--- config.mk ---
export PLATFORM = asap7
export DESIGN_NAME = fetch_ctrl_flat
export DESIGN_NICKNAME = d
export VERILOG_FILES = /design/src/rtl/fetch_ctrl_if.sv /design/src/rtl/fetch_ctrl.sv /design/src/flat_wrapper.sv
export SDC_FILE = /design/constraint.sdc
export NUM_CORES = 1
export LEC_CHECK = 0
export ABC_AREA = 1
export BUFFER_PORTS_ARGS = -buffer_cell BUFx2_ASAP7_75t_R
export CORE_MARGIN = 1
export CORE_UTILIZATION = 45
export CORNER = TC
export CTS_CLUSTER_SIZE = 24
export DETAILED_ROUTE_END_ITERATION = 16
export HOLD_SLACK_MARGIN = 15.0
export PLACE_DENSITY = 0.8
export SLEW_MARGIN = 10
export SYNTH_ARGS = -nofsm -noshare
export SYNTH_HDL_FRONTEND = slang
export SYNTH_SLANG_ARGS = --single-unit
export TNS_END_PERCENT = 10
--- constraint.sdc ---
# times in ps, capacitances in fF
create_clock -name clk -period 295 [get_ports clk]
set_clock_uncertainty 10 [all_clocks]
set_input_delay 14.75 -clock clk [delete_from_list [all_inputs] [get_ports clk]]
set_output_delay 14.75 -clock clk [all_outputs]
set_load 1 [all_outputs]
--- src/rtl/fetch_ctrl_if.sv ---
// Fetch-control handshake bundle: hazard/redirect/interrupt inputs and PC-steering outputs.
interface fetch_ctrl_if;
    logic        stall;
    logic        EXT_in;
    logic        interrupt_en;
    logic        irq_return;
    logic        pc_next_sel;
    logic        pcJalSrc_EXE;
    logic [1:0]  pc_src;
    logic        pc_en;
    logic        flush;
    logic        irq_ack;
    logic        in_handler;
    logic [15:0] redirect_cnt;

    modport master (
        output stall, EXT_in, interrupt_en, irq_return, pc_next_sel, pcJalSrc_EXE,
        input  pc_src, pc_en, flush, irq_ack, in_handler, redirect_cnt
    );

    modport slave (
        input  stall, EXT_in, interrupt_en, irq_return, pc_next_sel, pcJalSrc_EXE,
        output pc_src, pc_en, flush, irq_ack, in_handler, redirect_cnt
    );
endinterface

--- src/rtl/fetch_ctrl.sv ---
// Fetch controller: PC mux/enable, pipeline flush and interrupt entry/return sequencing.
// Optional FETCH_CTRL_IRQ_SYNC_EN adds a two-flop synchronizer on EXT_in.
module fetch_ctrl (
    input  logic        clk,
    input  logic        rst,
    fetch_ctrl_if.slave bus
);
    typedef enum logic [1:0] {S_BOOT, S_RUN, S_IRQ_PEND, S_HANDLER} state_t;

    state_t      r_state;
    state_t      w_next;
    logic        w_ext;
    logic        w_irq_req;
    logic        w_redirect;
    logic        w_entry;
    logic [15:0] r_redirect_cnt;

`ifdef FETCH_CTRL_IRQ_SYNC_EN
    logic r_sync1;
    logic r_sync2;

    always_ff @(posedge clk or negedge rst) begin
        if (!rst) begin
            r_sync1 <= 1'b0;
            r_sync2 <= 1'b0;
        end else begin
            r_sync1 <= bus.EXT_in;
            r_sync2 <= r_sync1;
        end
    end

    assign w_ext = r_sync2;
`else
    assign w_ext = bus.EXT_in;
`endif

    assign w_redirect = bus.pc_next_sel && (r_state != S_BOOT);
    assign w_irq_req  = w_ext && bus.interrupt_en && (r_state != S_HANDLER);
    // A latched pending request enters regardless of the current EXT_in level.
    assign w_entry    = !w_redirect && !bus.stall &&
                        (((r_state == S_RUN) && w_irq_req) || (r_state == S_IRQ_PEND));

    always_ff @(posedge clk or negedge rst) begin
        if (!rst) r_state <= S_BOOT;
        else      r_state <= w_next;
    end

    always_comb begin
        w_next = r_state;
        case (r_state)
            S_BOOT:     w_next = S_RUN;
            S_RUN: begin
                if (w_entry)                      w_next = S_HANDLER;
                else if (!w_redirect && w_irq_req) w_next = S_IRQ_PEND;
            end
            S_IRQ_PEND: if (w_entry)        w_next = S_HANDLER;
            S_HANDLER:  if (bus.irq_return) w_next = S_RUN;
            default:    w_next = S_BOOT;
        endcase
    end

    always_comb begin
        bus.pc_src     = 2'b00;
        bus.pc_en      = !bus.stall;
        bus.flush      = 1'b0;
        bus.irq_ack    = 1'b0;
        bus.in_handler = (r_state == S_HANDLER);
        if (r_state == S_BOOT) begin
            bus.pc_en = 1'b0;
            bus.flush = 1'b1;
        end else if (w_redirect) begin
            bus.pc_src = bus.pcJalSrc_EXE ? 2'b10 : 2'b01;
            bus.pc_en  = 1'b1;
            bus.flush  = 1'b1;
        end else if (w_entry) begin
            bus.pc_src  = 2'b11;
            bus.pc_en   = 1'b1;
            bus.flush   = 1'b1;
            bus.irq_ack = 1'b1;
        end
    end

    always_ff @(posedge clk or negedge rst) begin
        if (!rst)
            r_redirect_cnt <= 16'd0;
        else if (w_redirect && (r_redirect_cnt != 16'hFFFF))
            r_redirect_cnt <= r_redirect_cnt + 16'd1;
    end

    assign bus.redirect_cnt = r_redirect_cnt;
endmodule

--- src/flat_wrapper.sv ---
// flat-port wrapper written by rule: the top's interface ports become plain ports
module fetch_ctrl_flat 
  (clk, rst, bus_stall, bus_EXT_in, bus_interrupt_en, bus_irq_return, bus_pc_next_sel, bus_pcJalSrc_EXE, bus_pc_src, bus_pc_en, bus_flush, bus_irq_ack, bus_in_handler, bus_redirect_cnt);
  fetch_ctrl_if bus_i ();
  input  logic clk;
  input  logic rst;
  input wire logic [$bits(bus_i.stall)-1:0] bus_stall;
  input wire logic [$bits(bus_i.EXT_in)-1:0] bus_EXT_in;
  input wire logic [$bits(bus_i.interrupt_en)-1:0] bus_interrupt_en;
  input wire logic [$bits(bus_i.irq_return)-1:0] bus_irq_return;
  input wire logic [$bits(bus_i.pc_next_sel)-1:0] bus_pc_next_sel;
  input wire logic [$bits(bus_i.pcJalSrc_EXE)-1:0] bus_pcJalSrc_EXE;
  output wire logic [$bits(bus_i.pc_src)-1:0] bus_pc_src;
  output wire logic [$bits(bus_i.pc_en)-1:0] bus_pc_en;
  output wire logic [$bits(bus_i.flush)-1:0] bus_flush;
  output wire logic [$bits(bus_i.irq_ack)-1:0] bus_irq_ack;
  output wire logic [$bits(bus_i.in_handler)-1:0] bus_in_handler;
  output wire logic [$bits(bus_i.redirect_cnt)-1:0] bus_redirect_cnt;
  assign bus_i.stall = bus_stall;
  assign bus_i.EXT_in = bus_EXT_in;
  assign bus_i.interrupt_en = bus_interrupt_en;
  assign bus_i.irq_return = bus_irq_return;
  assign bus_i.pc_next_sel = bus_pc_next_sel;
  assign bus_i.pcJalSrc_EXE = bus_pcJalSrc_EXE;
  assign bus_pc_src = bus_i.pc_src;
  assign bus_pc_en = bus_i.pc_en;
  assign bus_flush = bus_i.flush;
  assign bus_irq_ack = bus_i.irq_ack;
  assign bus_in_handler = bus_i.in_handler;
  assign bus_redirect_cnt = bus_i.redirect_cnt;
  fetch_ctrl u_core (.clk(clk), .rst(rst), .bus(bus_i));
endmodule
Yosys cells after proc, flatten, opt, wreduce, memory -nomap -nowiden

Index checks and enable logic that the tools add are counted.

Reduce and logical (&&, ||, !) cells: 14
Shift operators: 0
Multipliers: 0
Div/mod/pow operators: 0
Add/sub/neg operators: 1
Eq/ne operators: 8
Magnitude comparators: 0
Mux-type cells: 17
Bitwise gates (word level): 0

Operators by type and width:

| operator              | count |
|---|---|
| $add 16x1->16 const B | 1 |
| $mux 2                | 8 |
| $ne 16x16->1 const B  | 1 |
| $logic_and 1x1->1     | 8 |
| $mux 1                | 8 |
| $pmux 2 s4            | 1 |
| $eq 2x2->1 const B    | 2 |
| $ne 2x2->1 const B    | 2 |
| $ne 3x2->1 const B    | 1 |
| $reduce_and 3->1      | 1 |
| $eq 2x1->1 const B    | 1 |
| $logic_not 1->1       | 2 |
| $logic_not 2->1       | 1 |
| $ne 2x1->1 const B    | 1 |
| $reduce_bool 2->1     | 1 |
| $logic_or 1x1->1      | 1 |

Bits in read-only memories: 0
Input port bits: 8
Memory bits (writable): 0
Memories kept: 0
Logic and storage cells: 42
Bits in registers: 18
Bits in latches: 0

Logic depth before layout (Yosys ltp)

Gate-level depths: netlist of the first run.

Depth after elaboration: 8
Mapped depth: 9

Least setup slack after synthesis of the first run

No wires, ideal clock.

Kind: reg-to-reg
From: register u_core.r_redirect_cnt[0] (netlist: u_core.bus.redirect_cnt[0])
To: register u_core.r_redirect_cnt[10] (netlist: u_core.bus.redirect_cnt[10])
Setup time: 22.8 ps
Stages on the path, launching flop included: 9
Arrival: 242.8 ps
Path slack: 19.4 ps
Path through: DFFASRHQNx1 -> NOR2x2 -> NAND2x2 -> NOR2x2 -> NAND2x2 -> OAI21x1 -> BUFx6f -> BUFx12f -> OAI21x1

Cells in the longest elaborated chain, start to end: 2
Elaborated cells between the ends (all ways): 3
Those cells by class: add/sub: 1; eq/ne: 1; reduce/logical: 1

RTL lines:

| element                                               | RTL line         | source |
|---|---|---|
| start, declared                                       | fetch_ctrl.sv:16 | `logic [15:0] r_redirect_cnt;` |
| start signal, assigned                                | fetch_ctrl.sv:87 | `r_redirect_cnt <= r_redirect_cnt + 16'd1;` |
| branches (longest 2 deep; another with $add 16x1->16) | -                |  |

Several ways; the timed one is not identified.
A chain may end at the register's enable or synchronous reset.

Worst setup path in the final report of the first run

From: register u_core.r_state[0]
To: output bus_pc_src[1]

Cells in the longest elaborated chain, start to end: 8
Elaborated cells between the ends (all ways): 15
Those cells by class: eq/ne: 3; mux: 3; reduce/logical: 9

RTL lines:

| element                                                      | RTL line                           | source |
|---|---|---|
| start, declared                                              | fetch_ctrl.sv:10                   | `state_t r_state;` |
| start signal, assigned                                       | fetch_ctrl.sv:45                   | `else r_state <= w_next;` |
| $ne 2x2->1 / $reduce_bool 2->1 (equally long branches)       | fetch_ctrl.sv:38, fetch_ctrl.sv:37 |  |
| $logic_and 1x1->1, on equally long branches                  | fetch_ctrl.sv:38, fetch_ctrl.sv:37 |  |
| $logic_and 1x1->1 / $logic_not 1->1 (equally long branches)  | fetch_ctrl.sv:41, fetch_ctrl.sv:40 |  |
| $logic_or 1x1->1 / $logic_and 1x1->1 (equally long branches) | fetch_ctrl.sv:41, fetch_ctrl.sv:40 |  |
| $logic_and 1x1->1                                            | fetch_ctrl.sv:40                   | `assign w_entry = !w_redirect && !bus.stall &&` |
| $mux 2                                                       | fetch_ctrl.sv:75                   | `end else if (w_entry) begin` |
| $mux 2                                                       | fetch_ctrl.sv:71                   | `end else if (w_redirect) begin` |
| $mux 2 (*)                                                   | fetch_ctrl.sv:68                   | `if (r_state == S_BOOT) begin` |
| end, declared                                                | flat_wrapper.sv:13                 | `output wire logic [$bits(bus_i.pc_src)-1:0] bus_pc_src;` |

Every way passes the cells marked *; elsewhere a longest branch is shown, timed or not.

==> impl_metrics.prom, run 1 <==
# TYPE chip_impl_metric gauge
chip_impl_info{name="r2r-start",value="u_core.bus.redirect_cnt[1]"} 1
chip_impl_metric{name="postRouteAntennaNets",unit=""} 0
chip_impl_metric{name="synth_largest_type_area_fraction",unit=""} 0.367
chip_impl_metric{name="syn_inst",unit=""} 138
chip_impl_metric{name="count_of_non_filler_cells_in_the_finished_layout",unit=""} 245
chip_impl_metric{name="critPathRequiredTime",unit="ps"} 270
chip_impl_info{name="critical_path_class",value="flip-flop to output port"} 1
chip_impl_metric{name="cells_after_dpl",unit=""} 229
chip_impl_metric{name="cts_max_level",unit=""} 1
chip_impl_metric{name="leakage",unit="nW"} 18.0
chip_impl_info{name="setup_repair_after_global_routing_missed_its_margin",value="false"} 1
chip_impl_metric{name="io_buffer_count",unit=""} 29
chip_impl_metric{name="gr-total-overflow",unit=""} 0
chip_impl_metric{name="post_synth_instance_area",unit="sq um"} 18.6
chip_impl_metric{name="place_area",unit="sq um"} 22.5
chip_impl_metric{name="layout.core_utilization",unit=""} 0.603
chip_impl_metric{name="weighted_congestion_reported_at_the_end_of_routability_driven_placement",unit=""} 0.485
chip_impl_metric{name="yosys_register_bits",unit=""} 18
chip_impl_metric{name="ctsResizeCount",unit=""} 0
chip_impl_metric{name="post-route-period-util",unit=""} 0.972
chip_impl_metric{name="n_antenna_cell",unit=""} 0
chip_impl_info{name="clock_tree_from_tritoncts",value="done"} 1
chip_impl_metric{name="placeableCoreArea",unit="sq um"} 39.6
chip_impl_info{name="post-synth-top-area-cell",value="DFFASRHQNx1"} 1
chip_impl_info{name="cts-root-buf",value="BUFx2"} 1
chip_impl_metric{name="layout.nets",unit=""} 208
chip_impl_metric{name="dpl.hpwl",unit="microns"} 247
chip_impl_metric{name="cts_buffer_depth",unit=""} 2
chip_impl_metric{name="yosys_warnings",unit=""} 1
chip_impl_metric{name="grt_max_degree",unit=""} 20
chip_impl_metric{name="postRouteWirelength",unit="microns"} 307
chip_impl_metric{name="setup_tns",unit="ps"} 0
chip_impl_metric{name="first_global_vias",unit=""} 1198
chip_impl_metric{name="grt_pass1_wl",unit="microns"} 523
chip_impl_metric{name="critPathArrivalTime",unit="ps"} 262
chip_impl_metric{name="route.detailed.drc",unit=""} 0
chip_impl_metric{name="reg2reg_slack",unit="ps"} 12
chip_impl_metric{name="initial_core_utilization",unit=""} 0.470
chip_impl_metric{name="vias",unit=""} 1261
chip_impl_metric{name="p_per_area",unit="nW/um^2"} 12300
chip_impl_metric{name="clock.fmax",unit="GHz"} 3.49
chip_impl_metric{name="worst_tran_pin_value",unit="ps"} 81.0
chip_impl_metric{name="hold_viol",unit=""} 0
chip_impl_info{name="post_synth_main_area_contributors",value="DFFASRHQNx1 (37%), XOR2x2 (9.5%), NAND2x1 (8.5%), OAI21x1 (8.2%), INVx1 (6.1%)"} 1
chip_impl_metric{name="clkTransAtPathRegs",unit="ps"} 32
chip_impl_metric{name="tritoncts.num_buffers",unit=""} 3
chip_impl_metric{name="synth_cell_types",unit=""} 25
chip_impl_metric{name="floorplan.die_area",unit="sq um"} 71.0
chip_impl_metric{name="period_needed",unit="ps"} 287
chip_impl_metric{name="first_iter_violations",unit=""} 22
chip_impl_info{name="mostFrequentLayoutCells",value="BUFx2 (40), INVx1 (26), NAND2x1 (18), DFFASRHQNx1 (18), TIEHIx1 (18)"} 1
chip_impl_metric{name="hold_slack",unit="ps"} 22.2
chip_impl_metric{name="max-cap-violations",unit=""} 0
chip_impl_info{name="r2r_end",value="u_core.bus.redirect_cnt[0]"} 1
chip_impl_metric{name="relSlewSlack",unit=""} 0.747
chip_impl_info{name="outcome",value="finished, final reports clean"} 1
chip_impl_metric{name="die_h",unit="microns"} 8.43
chip_impl_metric{name="drv_slew",unit=""} 0
chip_impl_info{name="setup_crit_start_kind",value="flip-flop"} 1
chip_impl_metric{name="viasPerCell",unit=""} 5.15
chip_impl_metric{name="finalInstanceArea",unit="sq um"} 23.9
chip_impl_metric{name="worst_skew_pair_later_pin_latency",unit="ps"} 45
chip_impl_metric{name="synthesis.area_per_instance",unit="sq um"} 0.135
chip_impl_metric{name="die_w",unit="microns"} 8.43
chip_impl_metric{name="dr.pass1.iters",unit=""} 2
chip_impl_metric{name="cts.sinks",unit=""} 18
chip_impl_metric{name="ys_seq_area_frac",unit=""} 0.367
chip_impl_metric{name="post_drt_wl_per_cell",unit="microns"} 1.25
chip_impl_metric{name="globalRouteTotalUtil",unit=""} 0.0591
chip_impl_metric{name="path_max_fanout",unit=""} 5
chip_impl_metric{name="boundaryPins",unit=""} 30
chip_impl_info{name="crit_end_category",value="output port"} 1
chip_impl_metric{name="reg2reg_depth",unit=""} 7
chip_impl_metric{name="std_cell_rows",unit=""} 23
chip_impl_info{name="layout.cells.most_common",value="BUFx2"} 1
chip_impl_metric{name="area_growth_syn_to_layout",unit="%"} 28.4
chip_impl_metric{name="layout-drive-gt1-share",unit=""} 0.382
chip_impl_metric{name="irDropWorstVdd",unit="mV"} 2.71
chip_impl_metric{name="report.final.setup_viol",unit=""} 0
chip_impl_info{name="min_path_type",value="input pin to asynchronous set/reset pin"} 1
registers in the layout, indices dropped and copies added, names as in the netlist:
| register | count |
|---|---|
| u_core.bus.redirect_cnt | 16 |
| u_core.r_state | 2 |
Yosys cell counts:
cell	number
INVx1	26
DFFASRHQNx1	18
NAND2x1	18
NOR2x1	13
OAI21x1	13
XOR2x2	11
AND2x2	7
AO21x1	5
AND3x1	4
NAND2x2	3
NAND3x1	3
NOR2x2	3
AOI21x1	2
AND4x1	1
AO31x2	1
BUFx12f	1
BUFx2	1
BUFx6f	1
INVx2	1
NOR3x1	1
OA21x2	1
OA31x2	1
OR3x1	1
TIEHIx1	1
XNOR2x2	1
cells by family after synthesis:
group	share of synthesized area
DFF	0.367
xor gates and xnor gates	0.104
buffers and inverters	0.0902
other	0.00235
AOI/OAI and AO/OA	0.147
and+or+nand+nor	0.289
worst max-delay path, cell delays in order, from the launching register on:
cell and delay [ps]:
DFFASRHQNx1 66, AND2x2 35, NOR2x2 13, INVx1 18, AND3x1 42, AO21x1 23, BUFx2 19
layer usage:
metal / vias to the layer above / wire [microns] / global-route usage
M5: 0 / 15 / 0.0252
M3: 59 / 145 / 0.118
M6: 0 / 0 / 0
M7: - / 0 / 0
M1: 522 / - / -
M4: 15 / 24 / 0.0210
M2: 665 / 120 / 0.127
report_power, final:
group          internal, W  switching, W  total [W]
Clock            0.0000218     0.0000223  0.0000441
Sequential       0.0000761     0.0000132  0.0000892
Combinational    0.0000799     0.0000810   0.000161
layout make-up:
class	count	area, sq um
Tap cell	46	1.34
Timing Repair Buffer	43	3.28
Clock buffer	4	0.394
Multi-Input combinational cell	89	10.0
Sequential cell	18	6.82
Inverter	27	1.20
Tie cell	18	0.787
Fill cell	236	15.7
stage by stage:
stage                     power [W]  setup WS, ps
after floorplan            0.000209          19.4
after global placement     0.000236          17.7
after detailed placement   0.000238          10.7
after CTS                  0.000294          8.90
after global routing       0.000307         0.322
final                      0.000294          8.26
worst max path at each step:
stage / start / endpoint
after detailed placement: u_core.bus.redirect_cnt[1] / u_core.bus.redirect_cnt[0]
after global placement: u_core.bus.redirect_cnt[1] / u_core.bus.redirect_cnt[0]
final: u_core.r_state[0] / bus_pc_src[1]
after floorplan: u_core.bus.redirect_cnt[0] / u_core.bus.redirect_cnt[10]
after global routing: u_core.r_state[0] / bus_pc_src[1]
after CTS: u_core.bus.redirect_cnt[1] / u_core.bus.redirect_cnt[0]
repair_timing:
item / CTS / global route
hold endpoints to repair: 21 / 0
hold buffers: 8 / 0
setup buffers: 3 / 1
setup endpoints to repair: 4 / 1
Power figures use the tool's default switching activity.
==> run 2, diff against run 1 <==
- CORE_ASPECT_RATIO: not set -> 0.5
==> run 2 against run 1 <==
  * Worst setup slack got worse by 0.43 ps
  * Count of clock-buffer cells in the layout unchanged
  * Utilization decreased by 0.14 points
  * Wire length increased by 0.65%
  * Final cell count decreased by 6.1%
  * Power decreased by 0.47%
  * Combinational power about the same
  * Final area decreased by 1.8%
  * Sequential power increased by 2%
  * Critical endpoint is now u_core.bus.redirect_cnt[0]
  * Largest cell class unchanged
  * Largest power group unchanged
==> impl_metrics.prom, run 2 (same netlist as run 1, synthesis figures left out) <==
# TYPE chip_impl_metric gauge
chip_impl_info{name="outcome",value="finished, final reports clean"} 1
chip_impl_metric{name="finalInstanceArea",unit="sq um"} 23.4
chip_impl_metric{name="grt_pass1_wl",unit="microns"} 547
chip_impl_metric{name="tritoncts.num_buffers",unit=""} 3
chip_impl_info{name="min_path_type",value="input pin to flip-flop"} 1
chip_impl_metric{name="layout.filler_cells",unit=""} 210
chip_impl_metric{name="irDropWorstVdd",unit="mV"} 3.28
chip_impl_metric{name="area_growth_syn_to_layout",unit="%"} 26.1
chip_impl_metric{name="layout.nets",unit=""} 207
chip_impl_metric{name="clkTransAtPathRegs",unit="ps"} 31
chip_impl_metric{name="vias",unit=""} 1285
chip_impl_metric{name="seq_area",unit="sq um"} 6.82
chip_impl_metric{name="dpl.hpwl",unit="microns"} 248
chip_impl_metric{name="critical_path.max_stage_delay",unit="ps"} 78
chip_impl_metric{name="clock.fmax",unit="GHz"} 3.48
chip_impl_metric{name="count_of_non_filler_cells_in_the_finished_layout",unit=""} 230
chip_impl_metric{name="p_per_area",unit="nW/um^2"} 12500
chip_impl_info{name="crit_chain",value="NOR2x2 > NAND2x2 > NOR2x2 > NAND2x2 > OAI21x1 > BUFx6f > XOR2x2"} 1
chip_impl_metric{name="grt_max_degree",unit=""} 20
chip_impl_metric{name="period_needed",unit="ps"} 287
chip_impl_metric{name="weighted_congestion_reported_at_the_end_of_routability_driven_placement",unit=""} 0.527
chip_impl_metric{name="first_iter_violations",unit=""} 14
chip_impl_info{name="clock_tree_from_tritoncts",value="done"} 1
chip_impl_metric{name="postRouteWirelength",unit="microns"} 309
chip_impl_metric{name="worst_skew_pair_later_pin_latency",unit="ps"} 45
chip_impl_metric{name="boundaryPins",unit=""} 30
chip_impl_metric{name="cells_after_dpl",unit=""} 215
chip_impl_metric{name="placeableCoreArea",unit="sq um"} 39.0
chip_impl_metric{name="max-cap-violations",unit=""} 0
chip_impl_metric{name="initial_core_utilization",unit=""} 0.477
chip_impl_metric{name="reg2reg_slack",unit="ps"} 8
chip_impl_metric{name="io_buffer_count",unit=""} 29
chip_impl_metric{name="die_h",unit="microns"} 6.55
chip_impl_metric{name="final_power",unit="W"} 0.000293
chip_impl_info{name="cts-root-buf",value="BUFx2"} 1
chip_impl_metric{name="route.detailed.drc",unit=""} 0
chip_impl_metric{name="worst_tran_pin_value",unit="ps"} 79.9
chip_impl_info{name="crit_end_category",value="flip-flop"} 1
chip_impl_metric{name="die_w",unit="microns"} 11.1
chip_impl_metric{name="layout-drive-gt1-share",unit=""} 0.384
chip_impl_metric{name="report.final.setup_viol",unit=""} 0
chip_impl_info{name="layout.cells.most_common",value="BUFx2"} 1
chip_impl_metric{name="setup_tns",unit="ps"} 0
chip_impl_info{name="mostFrequentLayoutCells",value="BUFx2 (40), INVx1 (26), NAND2x1 (18), DFFASRHQNx1 (18), TIEHIx1 (18)"} 1
chip_impl_info{name="setup_crit_start_kind",value="flip-flop"} 1
chip_impl_metric{name="globalRouteTotalUtil",unit=""} 0.0581
chip_impl_metric{name="post_drt_wl_per_cell",unit="microns"} 1.34
chip_impl_metric{name="leakage",unit="nW"} 18.0
chip_impl_info{name="slowest_stage",value="DFFASRHQNx1"} 1
chip_impl_metric{name="std_cell_rows",unit=""} 16
chip_impl_metric{name="post-route-period-util",unit=""} 0.973
chip_impl_metric{name="place_area",unit="sq um"} 22.1
chip_impl_metric{name="viasPerCell",unit=""} 5.59
chip_impl_metric{name="cts.sinks",unit=""} 18
chip_impl_metric{name="postRouteAntennaNets",unit=""} 0
chip_impl_metric{name="first_global_vias",unit=""} 1281
chip_impl_metric{name="dr.pass1.iters",unit=""} 3
chip_impl_metric{name="relSlewSlack",unit=""} 0.750
chip_impl_info{name="critical_path_class",value="flip-flop to flip-flop"} 1
chip_impl_metric{name="gr-total-overflow",unit=""} 0
chip_impl_metric{name="n_antenna_cell",unit=""} 0
chip_impl_metric{name="floorplan.die_area",unit="sq um"} 72.6
chip_impl_metric{name="largest_reg_flops",unit=""} 16
chip_impl_metric{name="layout.core_utilization",unit=""} 0.602
chip_impl_metric{name="critPathRequiredTime",unit="ps"} 318
chip_impl_metric{name="multi_input_comb_area",unit="sq um"} 10.1
chip_impl_info{name="setup_repair_after_global_routing_missed_its_margin",value="false"} 1
chip_impl_metric{name="cts_max_level",unit=""} 1
chip_impl_metric{name="cts_buffer_depth",unit=""} 2
chip_impl_metric{name="critPathArrivalTime",unit="ps"} 310
chip_impl_metric{name="hold_viol",unit=""} 0
chip_impl_metric{name="path_max_fanout",unit=""} 19
chip_impl_metric{name="drv_slew",unit=""} 0
[run 2: cell count changes in the layout (fill, tap and decap cells not counted), sizes merged]
cell  delta
BUF      -1
[run 2: area by class of cell]
class / count / area share
Multi-Input combinational cell: 89 / 0.432
Tap cell: 32 / 0.0398
Sequential cell: 18 / 0.291
Timing Repair Buffer: 42 / 0.136
Clock buffer: 4 / 0.0168
Inverter: 27 / 0.0510
Tie cell: 18 / 0.0336
[run 2: worst paths after layout]
| path | cells past startpoint | start | end |
|---|---|---|---|
| max | 7 | u_core.bus.redirect_cnt[1] | u_core.bus.redirect_cnt[0] |
| min | 5 | bus_interrupt_en | u_core.r_state[0] |
| max reg2reg | 7 | u_core.bus.redirect_cnt[1] | u_core.bus.redirect_cnt[0] |
| min reg2reg | 1 | u_core.bus.redirect_cnt[15] | u_core.bus.redirect_cnt[15] |
| max in group asynchronous | 5 | rst | u_core.r_state[1] |
| min in group asynchronous | 5 | rst | u_core.bus.redirect_cnt[4] |
[run 2: critical path, delay by kind of cell (launching register included)]
family | cells | cell delay (ps)
AND/OR/NAND/NOR | 4 | 100
flip-flops | 1 | 78
XOR/XNOR | 1 | 38
buffers and inverters | 1 | 31
AO/OA/AOI/OAI | 1 | 13
[run 2: power by group]
group | total, W | switching (W) | internal [W]
Clock | 0.0000434 | 0.0000216 | 0.0000218
Sequential | 0.0000907 | 0.0000145 | 0.0000761
Combinational | 0.000159 | 0.0000799 | 0.0000789
Total | 0.000293 | 0.000116 | 0.000177
[run 2: through the flow]
| step | hold WS [ps] | setup WS, ps |
|---|---|---|
| floorplan | -16.4 | 19.4 |
| global placement | 17.8 | 17.9 |
| detailed placement | 18.0 | 10.4 |
| CTS | 21.7 | 8.95 |
| global route | 23.6 | 0.540 |
| finish | 22.5 | 7.83 |
[run 2: what timing repair did]
| action | 4_1_cts | 5_1_grt |
|---|---|---|
| endpoints found under the setup margin | 4 | 2 |
| hold buffers | 8 | 0 |
| resized for setup | 0 | 2 |
| hold endpoints to repair | 21 | 0 |
| setup buffers | 3 | 0 |
[run 2: routing by layer]
metal  global-route usage  up-vias  routed length [microns]
M7                      0        -                        0
M3                  0.119       73                      147
M2                  0.122      676                      121
M6                      0        0                        0
M5                 0.0183        0                       12
M4                 0.0235       16                       27
M1                      -      520                        -
==> run 3, diff against run 2 <==
- CORE_ASPECT_RATIO: 0.5 -> 0.8
==> run 3 against run 2 <==
  * First-iteration DRC count down 71%
  * Count of clock-buffer cells in the layout down 1
  * Fmax up 1.3%
  * Register-to-register slack better by 6 ps
  * Clock power down 26%
  * Via count up 0.54%
  * Critical path type is now flip-flop to output port
  * Highest routed layer unchanged
  * Largest cell class unchanged
==> impl_metrics.prom, run 3 (same netlist as run 1, synthesis figures left out) <==
# TYPE chip_impl_metric gauge
chip_impl_metric{name="first_iter_violations",unit=""} 4
chip_impl_metric{name="dr.pass1.iters",unit=""} 2
chip_impl_metric{name="setup_tns",unit="ps"} 0
chip_impl_metric{name="clkTransAtPathRegs",unit="ps"} 30
chip_impl_metric{name="area_growth_syn_to_layout",unit="%"} 26.2
chip_impl_metric{name="clock.fmax",unit="GHz"} 3.53
chip_impl_metric{name="std_cell_rows",unit=""} 20
chip_impl_metric{name="leakage",unit="nW"} 17.6
chip_impl_metric{name="power.net_switching",unit="W"} 0.000117
chip_impl_info{name="r2r-start",value="u_core.bus.redirect_cnt[1]"} 1
chip_impl_metric{name="initial_core_utilization",unit=""} 0.483
chip_impl_metric{name="reg2reg_depth",unit=""} 7
chip_impl_metric{name="place_area",unit="sq um"} 22.4
chip_impl_metric{name="grt_pass1_wl",unit="microns"} 564
chip_impl_metric{name="post-route-period-util",unit=""} 0.960
chip_impl_info{name="clock_tree_from_tritoncts",value="done"} 1
chip_impl_metric{name="floorplan.die_area",unit="sq um"} 71.2
chip_impl_info{name="layout.cells.most_common",value="BUFx2"} 1
chip_impl_metric{name="path_max_fanout",unit=""} 5
chip_impl_info{name="hp-start",value="bus_stall"} 1
chip_impl_metric{name="internal_power",unit="W"} 0.000164
chip_impl_metric{name="tritoncts.num_buffers",unit=""} 3
chip_impl_metric{name="layout.filler_cells",unit=""} 201
chip_impl_metric{name="boundaryPins",unit=""} 30
chip_impl_metric{name="postRouteAntennaNets",unit=""} 0
chip_impl_metric{name="post_drt_wl_per_cell",unit="microns"} 1.43
chip_impl_metric{name="die_h",unit="microns"} 7.75
chip_impl_metric{name="swShare",unit=""} 0.416
chip_impl_metric{name="worst_skew_pair_later_pin_latency",unit="ps"} 44
chip_impl_metric{name="n_antenna_cell",unit=""} 0
chip_impl_metric{name="worst_tran_pin_value",unit="ps"} 77.9
chip_impl_info{name="mostFrequentLayoutCells",value="BUFx2 (40), INVx1 (26), NAND2x1 (18), DFFASRHQNx1 (18), TIEHIx1 (18)"} 1
chip_impl_metric{name="combinationalPowerShare",unit=""} 0.566
chip_impl_metric{name="critPathArrivalTime",unit="ps"} 259
chip_impl_metric{name="placeableCoreArea",unit="sq um"} 38.5
chip_impl_info{name="outcome",value="finished, final reports clean"} 1
chip_impl_info{name="min_path_type",value="input pin to flip-flop"} 1
chip_impl_metric{name="period_needed",unit="ps"} 283
chip_impl_metric{name="first_global_vias",unit=""} 1305
chip_impl_metric{name="grt_max_degree",unit=""} 19
chip_impl_metric{name="sequentialPowerShare",unit=""} 0.320
chip_impl_metric{name="viasPerCell",unit=""} 5.43
chip_impl_info{name="cts-root-buf",value="BUFx2"} 1
chip_impl_metric{name="ctsResizeCount",unit=""} 0
chip_impl_metric{name="vias",unit=""} 1292
chip_impl_info{name="setup_repair_after_global_routing_missed_its_margin",value="false"} 1
chip_impl_info{name="r2r_end",value="u_core.bus.redirect_cnt[0]"} 1
chip_impl_metric{name="layout.core_utilization",unit=""} 0.609
chip_impl_metric{name="finalInstanceArea",unit="sq um"} 23.5
chip_impl_metric{name="timing.hold.worst_path_depth",unit=""} 5
chip_impl_metric{name="weighted_congestion_reported_at_the_end_of_routability_driven_placement",unit=""} 0.481
chip_impl_metric{name="drv_slew",unit=""} 0
chip_impl_metric{name="irDropWorstVdd",unit="mV"} 2.76
chip_impl_metric{name="route.detailed.drc",unit=""} 0
chip_impl_metric{name="hold_viol",unit=""} 0
chip_impl_info{name="critical_path_class",value="flip-flop to output port"} 1
chip_impl_metric{name="layout-drive-gt1-share",unit=""} 0.379
chip_impl_metric{name="report.final.setup_viol",unit=""} 0
chip_impl_metric{name="largest_reg_flops",unit=""} 16
chip_impl_info{name="hold_end",value="u_core.r_state[0]"} 1
chip_impl_metric{name="cts_max_level",unit=""} 1
chip_impl_metric{name="critPathRequiredTime",unit="ps"} 270
chip_impl_info{name="crit_end_category",value="output port"} 1
chip_impl_metric{name="final_power",unit="W"} 0.000282
chip_impl_metric{name="cts.sinks",unit=""} 18
chip_impl_metric{name="cts_buffer_depth",unit=""} 2
chip_impl_info{name="slowest_stage",value="DFFASRHQNx1"} 1
chip_impl_metric{name="io_buffer_count",unit=""} 29
chip_impl_metric{name="reg2reg_slack",unit="ps"} 14
chip_impl_metric{name="p_clk_frac",unit=""} 0.114
chip_impl_metric{name="layout.nets",unit=""} 208
chip_impl_info{name="setup_crit_start_kind",value="flip-flop"} 1
chip_impl_metric{name="critical_path.max_stage_delay",unit="ps"} 65
chip_impl_metric{name="die_w",unit="microns"} 9.19
chip_impl_metric{name="p_per_area",unit="nW/um^2"} 12000
chip_impl_metric{name="max-cap-violations",unit=""} 0
chip_impl_metric{name="gr-total-overflow",unit=""} 0
chip_impl_metric{name="dpl.hpwl",unit="microns"} 289
chip_impl_info{name="crit_chain",value="AND2x2 > NOR2x2 > INVx1 > AND3x1 > OR3x1 > BUFx2"} 1
chip_impl_metric{name="postRouteWirelength",unit="microns"} 341
chip_impl_metric{name="globalRouteTotalUtil",unit=""} 0.0615
chip_impl_metric{name="relSlewSlack",unit=""} 0.756
==> run 3: cell type report <==
type | instances | area [sq um] | area share
Tap cell | 40 | 1.17 | 0.0497
Inverter | 27 | 1.20 | 0.0510
Tie cell | 18 | 0.787 | 0.0336
Sequential cell | 18 | 6.82 | 0.291
Multi-Input combinational cell | 89 | 10.0 | 0.428
Timing Repair Buffer | 43 | 3.22 | 0.137
Clock buffer | 3 | 0.219 | 0.00932
==> run 3: worst max-delay path by stage <==
stage	from	end	slack, ps	cells past startpoint
6_report	u_core.r_state[1]	bus_flush	12	6
3_3_place_gp	u_core.bus.redirect_cnt[1]	u_core.bus.redirect_cnt[0]	22	7
2_1_floorplan	u_core.bus.redirect_cnt[0]	u_core.bus.redirect_cnt[10]	19	8
5_1_grt	u_core.r_state[1]	bus_pc_src[0]	3	6
4_1_cts	u_core.r_state[1]	bus_flush	12	6
3_5_place_dp	u_core.bus.redirect_cnt[1]	u_core.bus.redirect_cnt[0]	17	7
==> run 3: through the flow <==
step	hold WS (ps)	setup WS, ps	instances
finish	23.9	11.7	238
global route	23.8	2.86	238
CTS	23.2	12.0	238
detailed placement	17.8	16.5	224
global placement	17.3	22.4	224
floorplan	-16.4	19.4	155
==> run 3: what timing repair did <==
action	CTS	global route
hold endpoints to repair	21	0
setup endpoints to repair	4	0
hold buffers	8	0
setup buffers	3	0
==> run 3: power groups by stage <==
stage	logic, W	registers [W]	clock network, W
detailed placement	0.000145	0.0000953	0
global placement	0.000142	0.0000946	0
finish	0.000159	0.0000902	0.0000321
global route	0.000167	0.0000909	0.0000345
floorplan	0.000114	0.0000947	0
CTS	0.000160	0.0000901	0.0000325
==> run 3: layer usage <==
| metal | share of wire | vias to the layer above | global-route usage | wire length, microns |
|---|---|---|---|---|
| M2 | 0.36 | 675 | 0.126 | 122 |
| M1 | - | 521 | - | - |
| M4 | 0.10 | 24 | 0.0243 | 34 |
| M6 | 0 | 0 | 0 | 0 |
| M5 | 0.050 | 0 | 0.0175 | 17 |
| M7 | 0 | - | 0 | 0 |
| M3 | 0.49 | 72 | 0.132 | 166 |
==> run 3: worst max-delay path: cells and delay by family, from the launching register on <==
family / cells / cell delay [ps]
buffers and inverters: 2 / 36
DFF: 1 / 65
and+or+nand+nor: 4 / 111
